--- config.mk ---
export PLATFORM = asap7
export DESIGN_NAME = servo_write_arbiter
export DESIGN_NICKNAME = d
export VERILOG_FILES = /design/src/rtl/servo_write_arbiter.sv
export SDC_FILE = /design/constraint.sdc
export NUM_CORES = 1
export LEC_CHECK = 0
export BUFFER_PORTS_ARGS = -buffer_cell BUFx2_ASAP7_75t_R
export CAP_MARGIN = 20
export CORE_MARGIN = 1
export CORE_UTILIZATION = 25
export CORNER = BC
export CTS_CLUSTER_SIZE = 25
export DETAILED_ROUTE_END_ITERATION = 6
export GPL_ROUTABILITY_DRIVEN = 0
export PLACE_DENSITY_LB_ADDON = 0.08
export SLEW_MARGIN = 20
export SYNTH_ARGS = -nofsm -noshare
export SYNTH_HDL_FRONTEND = slang
export SYNTH_SLANG_ARGS = --single-unit
--- constraint.sdc ---
# times in ps, capacitances in fF
create_clock -name i_clk -period 260 [get_ports i_clk]
set_input_delay 26 -clock i_clk [delete_from_list [all_inputs] [get_ports i_clk]]
set_output_delay 26 -clock i_clk [all_outputs]
set_load 0.5 [all_outputs]
--- src/rtl/servo_write_arbiter.sv ---
`default_nettype none
// ============================================================================
// Module : servo_write_arbiter
// Shares one PCA9685 register-write engine between N_REQ requesters: runs the
// chip init sequence after reset, then grants queued writes round-robin.
// Rev    : 1.0
// ============================================================================
module servo_write_arbiter #(
  parameter int         N_REQ       = 4,
  parameter logic [7:0] PRESCALE    = 8'h79,
  parameter bit         INIT_EN     = 1'b1,
  parameter int         TIMEOUT_CYC = 0
) (
  input  logic                     i_clk,
  input  logic                     i_rst,
  input  logic [N_REQ-1:0]         i_req,
  input  logic [8*N_REQ-1:0]       i_addr,
  input  logic [8*N_REQ-1:0]       i_data,
  output logic [N_REQ-1:0]         o_ack,
  output logic                     o_err,
  output logic [$clog2(N_REQ)-1:0] o_grant_id,
  output logic                     o_busy,
  output logic                     o_init_done,
  output logic                     o_start,
  output logic [7:0]               o_reg_addr,
  output logic [7:0]               o_data,
  input  logic                     i_complete
);

  localparam int GW = $clog2(N_REQ);
  localparam int CW = (TIMEOUT_CYC > 1) ? $clog2(TIMEOUT_CYC + 1) : 1;
  localparam logic [CW-1:0] TO_LAST = CW'((TIMEOUT_CYC > 0) ? TIMEOUT_CYC - 1 : 0);
  localparam logic [GW-1:0] LAST_ID = GW'(N_REQ - 1);

  typedef enum logic [2:0] {
    INIT_SLEEP = 3'd0,
    INIT_PRESC = 3'd1,
    INIT_RUN   = 3'd2,
    IDLE       = 3'd3,
    ISSUE      = 3'd4,
    RELEASE    = 3'd5
  } state_t;

  localparam state_t RESET_STATE = INIT_EN ? INIT_SLEEP : IDLE;

  state_t            state_q, state_d;
  logic [7:0]        addr_q, addr_d;
  logic [7:0]        data_q, data_d;
  logic [GW-1:0]     grant_q, grant_d;
  logic [1:0]        step_q, step_d;
  logic              abort_q, abort_d;
  logic              init_done_q, init_done_d;
  logic [N_REQ-1:0]  ack_q, ack_d;
  logic              err_q, err_d;
  logic [CW-1:0]     cnt_q, cnt_d;
  logic              start_q;
  logic              busy_q;

  logic              arb_found;
  logic [GW-1:0]     arb_id;
  logic [GW-1:0]     cand;
  logic              timeout_hit;

  // Round-robin scan starting one past the last served requester.
  always_comb begin
    arb_found = 1'b0;
    arb_id    = grant_q;
    cand      = '0;
    for (int i = 1; i <= N_REQ; i++) begin
      cand = GW'((int'(grant_q) + i) % N_REQ);
      if (!arb_found && i_req[cand]) begin
        arb_found = 1'b1;
        arb_id    = cand;
      end
    end
  end

  assign timeout_hit = (TIMEOUT_CYC > 0) && (cnt_q == TO_LAST);

  always_comb begin
    state_d     = state_q;
    addr_d      = addr_q;
    data_d      = data_q;
    grant_d     = grant_q;
    step_d      = step_q;
    abort_d     = abort_q;
    init_done_d = init_done_q;
    ack_d       = '0;
    err_d       = 1'b0;
    cnt_d       = cnt_q;
    case (state_q)
      INIT_SLEEP: begin
        addr_d  = 8'h00;
        data_d  = 8'h10;
        step_d  = 2'd0;
        abort_d = 1'b0;
        cnt_d   = '0;
        state_d = ISSUE;
      end
      INIT_PRESC: begin
        addr_d  = 8'hFE;
        data_d  = PRESCALE;
        step_d  = 2'd1;
        cnt_d   = '0;
        state_d = ISSUE;
      end
      INIT_RUN: begin
        addr_d  = 8'h00;
        data_d  = 8'h00;
        step_d  = 2'd2;
        cnt_d   = '0;
        state_d = ISSUE;
      end
      IDLE: begin
        if (init_done_q && arb_found) begin
          grant_d = arb_id;
          addr_d  = i_addr[{arb_id, 3'b000} +: 8];
          data_d  = i_data[{arb_id, 3'b000} +: 8];
          abort_d = 1'b0;
          cnt_d   = '0;
          state_d = ISSUE;
        end
      end
      ISSUE: begin
        if (i_complete) begin
          state_d = RELEASE;
          if (init_done_q) ack_d[grant_q] = 1'b1;
        end else if (timeout_hit) begin
          err_d   = 1'b1;
          abort_d = !init_done_q;
          state_d = RELEASE;
        end else begin
          cnt_d = cnt_q + 1'b1;
        end
      end
      RELEASE: begin
        // Hold off until the engine drops complete so it never sees a back-to-back start.
        if (!i_complete) begin
          if (init_done_q) begin
            state_d = IDLE;
          end else if (abort_q) begin
            state_d = INIT_SLEEP;
          end else begin
            case (step_q)
              2'd0:    state_d = INIT_PRESC;
              2'd1:    state_d = INIT_RUN;
              default: begin
                state_d     = IDLE;
                init_done_d = 1'b1;
              end
            endcase
          end
        end
      end
      default: state_d = RESET_STATE;
    endcase
  end

  always_ff @(posedge i_clk or posedge i_rst) begin
    if (i_rst) begin
      state_q     <= RESET_STATE;
      addr_q      <= '0;
      data_q      <= '0;
      grant_q     <= LAST_ID;
      step_q      <= '0;
      abort_q     <= 1'b0;
      init_done_q <= !INIT_EN;
      ack_q       <= '0;
      err_q       <= 1'b0;
      cnt_q       <= '0;
      start_q     <= 1'b0;
      busy_q      <= 1'b0;
    end else begin
      state_q     <= state_d;
      addr_q      <= addr_d;
      data_q      <= data_d;
      grant_q     <= grant_d;
      step_q      <= step_d;
      abort_q     <= abort_d;
      init_done_q <= init_done_d;
      ack_q       <= ack_d;
      err_q       <= err_d;
      cnt_q       <= cnt_d;
      start_q     <= (state_d == ISSUE);
      busy_q      <= (state_d != IDLE);
    end
  end

  assign o_ack       = ack_q;
  assign o_err       = err_q;
  assign o_grant_id  = grant_q;
  assign o_busy      = busy_q;
  assign o_init_done = init_done_q;
  assign o_start     = start_q;
  assign o_reg_addr  = addr_q;
  assign o_data      = data_q;

endmodule
`default_nettype wire

==> impl_metrics.py, run 1 <==
metrics = {
    "run_status": {
        "status": "completed",
    },
    "logic_synthesis": {
        "ys_ff_latch": 30,
        "syn_inst": 244,
        "ys_warn_count": 1,
        "synthDistinctLibCells": 30,
        "async_flop_share_pct": 100,
        "synthTopCellsByArea": "DFFASRHQNx1 (37%), AO21x1 (16%), AND3x1 (6.5%), OA211x2 (4.9%), INVx1 (4.5%)",
        "syn_avg_cell_area_um2": 0.126,
        "synth_ff_type": "DFFASRHQNx1",
        "yosysSeqAreaShare_pct": 37.0,
        "yosysTopAreaCellShare_pct": 37.0,
        "synth_area_um2": 30.8,
        "synth_common_cells": "AO21x1 (55), INVx1 (32), DFFASRHQNx1 (30)",
        "synth_largest_area_cell": "DFFASRHQNx1",
        "yosysMostFrequentCell": "AO21x1",
    },
    "cells_and_area": {
        "drive_gt1_share_pct": 42.1,
        "stdcell_area_um2": 40.9,
        "n_antenna_cell": 0,
        "layoutNonFillerInstCount": 443,
        "postLayoutCoreUtil_pct": 34.4,
        "layout.nets": 433,
        "areaGrowthSynthToFinish_pct": 32.8,
    },
    "worst_setup_path": {
        "crit_required_ps": 296,
        "path_cells": "AND2x4 -> AO21x1 -> AO221x2 -> AND3x1 -> OR4x1 -> OA211x2",
        "critPathKind": "register to register",
        "endpoint": "o_data[5]",
        "crit_family": "compound AO/OA/AOI/OAI gates",
        "worstReg2RegStart": "o_grant_id[1]",
        "rrSetupSlack_ps": 11,
        "endpoint_kind": "register",
        "worstRegToRegCells": 6,
        "critPathLaunchType": "register",
        "crit_path_start": "o_grant_id[1]",
        "r2r_end": "o_data[5]",
        "cp_data_arrival_time_ps": 285,
        "path_max_fanout": 25,
        "crit_slowest_cell": "DFFASRHQNx1",
        "cpPeakStageDelay_ps": 71,
        "path_buf_inv": 0,
        "cp.depth": 6,
    },
    "floorplanning": {
        "core.rowCount": 40,
        "pin_count": 97,
        "die_w_um": 13.1,
        "core-area_um2": 119,
        "die_area_um2": 171,
        "fp.dieH_um": 13.1,
        "start_util_pct": 25.9,
    },
    "clock_tree": {
        "tritoncts": "built",
        "clock_latency_ps": 41,
        "clock_path_buffers": 2,
        "path_clk_slew_ps": 15,
        "cts_buffers": 5,
        "cts_root_buf": "BUFx4",
        "cts_max_level": 2,
        "ctsHoldBuffers": 0,
        "post-cts-setup-buffers": 0,
        "cts_sinks": 30,
        "cts_resized": 0,
    },
    "global_routing": {
        "grt_pass1_vias": 2738,
        "gr-total-overflow": 0,
        "grt_pass1_wl_mm": 1.34,
        "grtUsageTotal_pct": 6.31,
        "grt_max_degree": 26,
    },
    "placement": {
        "port_buffers": 95,
        "dp_hpwl_um": 698,
        "placed_area_um2": 39.9,
        "placedCellCount": 435,
    },
    "sta": {
        "finalClockSkew_ps": 2.03,
        "slew_headroom_pct": 65.0,
        "tns_ps": 0,
        "setup_violations": 0,
        "timing.fmax_mhz": 4010,
        "rsz0062_at_grt": "false",
        "min_period_over_period_pct": 95.9,
        "finalHoldViolCount": 0,
        "worstMarginPinSlew_ps": 112,
        "period_needed_ps": 249,
        "finalMaxSlewViolations": 0,
    },
    "drt": {
        "dr.pass1.iters": 3,
        "routed_wl_um": 880,
        "drc": 0,
        "ant_nets": 0,
        "drt_iter0_markers": 40,
        "via_count": 2688,
        "viasPerCell": 6.07,
        "detail_route.wl_per_cell_um": 1.99,
    },
    "hold_path": {
        "hold_class": "input port to asynchronous set/reset pin",
    },
    "run": {
        "drv_cap": 0,
    },
    "pwr": {
        "leakagePower_nw": 20.5,
        "power.total_mw": 1.10,
        "powerDensity_mw_per_mm2": 27000,
        "vdd_drop_max_v": 0.00595,
    },
}
==> power by group <==
group	internal, mW	switching [mW]
logic	0.339	0.305
clock network	0.0937	0.0607
registers	0.260	0.0460
total	0.692	0.412
==> metal layers <==
metal / wire length (µm) / GRT usage, %
M7: 0 / 0
M6: 0 / 0
M5: 65 / 2.64
M4: 75 / 2.82
M3: 413 / 12.5
M2: 325 / 13.1
==> how the worst min path moves through the flow <==
stage,start,end,cells after the start
floorplan,i_complete,o_init_done,2
global placement,o_init_done,o_init_done,1
detailed placement,o_init_done,o_init_done,1
CTS,i_rst,state_q[2],2
global route,i_rst,o_reg_addr[7],2
finish,i_rst,state_q[2],2
==> through the flow <==
stage / worst slack, ps / hold WS, ps
3_5_place_dp: 16.5 / 40.4
2_1_floorplan: 53.0 / 37.3
4_1_cts: 13.0 / 10.8
5_1_grt: 5.19 / 11.0
3_3_place_gp: 18.3 / 39.9
6_report: 10.8 / 9.46
==> worst reg2reg max path, delay by kind of cell, from the launching register on <==
family,cells,stage delay (ps)
AO/OA/AOI/OAI,3,90
flip-flops,1,71
AND/OR/NAND/NOR,3,84
==> placed cells by master (no fill, tap or decap), drive strengths merged <==
cell type,n
BUF,110
AO21,55
INV,33
DFFASRHQN,30
TIEHI,30
AND3,23
AND2,15
OA211,13
AO221,9
OR4,7
NAND2,7
OA21,5
OR3,5
NOR2,4
AOI21,4
AO222,4
OAI21,3
OR2,2
AOI22,1
AO32,1
AND5,1
TIELO,1
==> layout make-up <==
type / count / area, µm²
Clock buffer: 8 / 0.991
Tap cell: 80 / 2.33
Multi-Input combinational cell: 159 / 15.8
Inverter: 33 / 1.47
Sequential cell: 30 / 11.4
Timing Repair Buffer: 102 / 7.54
Tie cell: 31 / 1.36
Fill cell: 639 / 78.1
==> logic make-up after synthesis <==
kind of cell | Yosys count | share of synthesized area (%)
and+or+nand+nor | 64 | 19.1
AOI/OAI and AO/OA | 95 | 32.3
other | 2 | 0.284
DFF | 30 | 37.0
buffers and inverters | 53 | 11.4
==> registers in the layout (all words and copies together), names as in the netlist <==
signal,count
o_start,1
o_init_done,1
o_grant_id,2
o_data,8
state_q,3
o_busy,1
o_reg_addr,8
o_ack,4
step_q,2
Power figures use the tool's default switching activity.
==> run 2, diff against run 1 <==
Settings changed: CELL_PAD_IN_SITES_DETAIL_PLACEMENT from default to 2, CELL_PAD_IN_SITES_GLOBAL_PLACEMENT from default to 2.
==> run 2 against run 1 <==
Against the previous run: final cell count did not move; via count rose by 0.22%; register-to-register slack improved by 8 ps; hold slack got worse by 2.8 ps; utilization fell by 0.11 points; power fell by 2.0%; largest power group unchanged; flip-flop and latch count did not move.
==> impl_metrics.py, run 2 (synthesized netlist as in run 1, its figures left out) <==
metrics = {
    "run_status": {
        "status": "completed",
    },
    "sta": {
        "period_needed_ps": 241,
        "worstMarginPinSlew_ps": 99.9,
        "rsz0062_at_grt": "false",
        "tns_ps": 0,
        "finalMaxSlewViolations": 0,
        "setup_violations": 0,
        "min_period_over_period_pct": 92.6,
        "slew_headroom_pct": 68.8,
        "finalClockSkew_ps": 2.06,
        "finalHoldViolCount": 0,
        "timing.fmax_mhz": 4150,
    },
    "worst_setup_path": {
        "critPathLaunchType": "register",
        "path_max_fanout": 25,
        "cp_data_arrival_time_ps": 277,
        "worstRegToRegCells": 6,
        "endpoint_kind": "register",
        "critPathKind": "register to register",
        "crit_required_ps": 296,
    },
    "drt": {
        "dr.pass1.iters": 3,
        "viasPerCell": 6.08,
        "drt_iter0_markers": 52,
        "detail_route.wl_per_cell_um": 2.08,
        "via_count": 2694,
        "drc": 0,
        "ant_nets": 0,
        "routed_wl_um": 923,
    },
    "clock_tree": {
        "cts_buffers": 5,
        "ctsHoldBuffers": 0,
        "cts_max_level": 2,
        "post-cts-setup-buffers": 0,
        "cts_resized": 0,
        "clock_latency_ps": 40,
        "cts_root_buf": "BUFx4",
        "path_clk_slew_ps": 14,
        "cts_sinks": 30,
        "clock_path_buffers": 2,
        "tritoncts": "built",
    },
    "pwr": {
        "p_int_mw": 0.668,
        "power.share.switching_pct": 38.2,
        "share_seq_of_total_power_pct": 28.3,
        "powerDensity_mw_per_mm2": 26600,
        "vdd_drop_max_v": 0.00625,
        "power_frac_clock_pct": 11.1,
        "leakagePower_nw": 20.3,
        "p_switching_mw": 0.414,
        "power.total_mw": 1.08,
        "combPwrFrac_pct": 60.6,
    },
    "floorplanning": {
        "start_util_pct": 25.9,
        "core-area_um2": 119,
        "core.rowCount": 40,
        "pin_count": 97,
        "die_w_um": 13.1,
        "fp.dieH_um": 13.1,
        "die_area_um2": 171,
    },
    "cells_and_area": {
        "areaGrowthSynthToFinish_pct": 32.4,
        "layout_commonest_cell": "BUFx2",
        "n_antenna_cell": 0,
        "layout.nets": 435,
        "multi_input_area_um2": 15.8,
        "mostFrequentLayoutCells": "BUFx2 (95), AO21x1 (55), INVx1 (32)",
        "fillCellCount": 747,
        "seq_area_um2": 11.4,
        "drive_gt1_share_pct": 42.1,
    },
    "hold_path": {
        "hold_class": "input port to asynchronous set/reset pin",
    },
    "global_routing": {
        "gr-total-overflow": 0,
        "grtUsageTotal_pct": 6.73,
        "grt_pass1_vias": 2962,
        "grt_max_degree": 26,
        "grt_pass1_wl_mm": 1.42,
    },
    "run": {
        "drv_cap": 0,
    },
    "placement": {
        "port_buffers": 95,
        "dp_hpwl_um": 746,
    },
}
run 2: cell types whose count changed in the layout (fill, tap and decap cells not counted):
cell / delta
BUFx3: +2
BUFx12: -1
BUFx2: -1
run 2: area by class of cell:
type	instances	area share (%)
clock buffers	6	1.68
inverters	33	3.61
multi-input cells	159	38.8
flip-flops and latches	30	27.9
well taps	80	5.73
tie cells	31	3.33
repair buffers	104	18.9
run 2: final timing paths:
check	start	endpoint	slack, ps
worst max-delay path	o_grant_id[1]	o_data[6]	19
max in group asynchronous	i_rst	state_q[0]	195
min in group i_clk	i_complete	o_init_done	12
worst max register to register	o_grant_id[1]	o_data[6]	19
worst min-delay path	i_rst	o_reg_addr[7]	7
worst min register to register	o_init_done	o_init_done	40
run 2: power groups by stage:
stage	registers, mW	clock network, mW	logic [mW]
2_1_floorplan	0.288	0	0.584
3_3_place_gp	0.310	0	0.661
3_5_place_dp	0.311	0	0.663
4_1_cts	0.307	0.124	0.665
5_1_grt	0.311	0.129	0.694
6_report	0.306	0.120	0.656
run 2: through the flow:
stage	std cells	instance area, µm²	hold WS, ps	setup slack [ps]	util (%)
after floorplan	273	32.0	37.3	53.0	-
after global placement	437	40.1	39.5	24.2	33.7
after detailed placement	437	40.1	40.5	22.6	33.7
after CTS	443	40.7	8.59	20.2	34.2
after global routing	443	40.7	10.4	13.2	34.2
final	443	40.7	6.69	19.2	34.2
run 2: routing by layer:
layer  wire length (µm)  global-route usage (%)  part of all wire, %
M2                  343                    13.4                   37
M4                   85                    3.22                  9.2
M7                    0                       0                    0
M6                    0                       0                    0
M3                  432                    13.7                   47
M5                   60                    2.64                  6.5
run 2: worst max-delay path, cell delays in order, from the launching register on:
cell and delay (ps):
DFFASRHQNx1 67, AND2x4 27, AO21x1 15, AO221x2 48, AND3x1 24, OR4x1 25
OA211x2 25
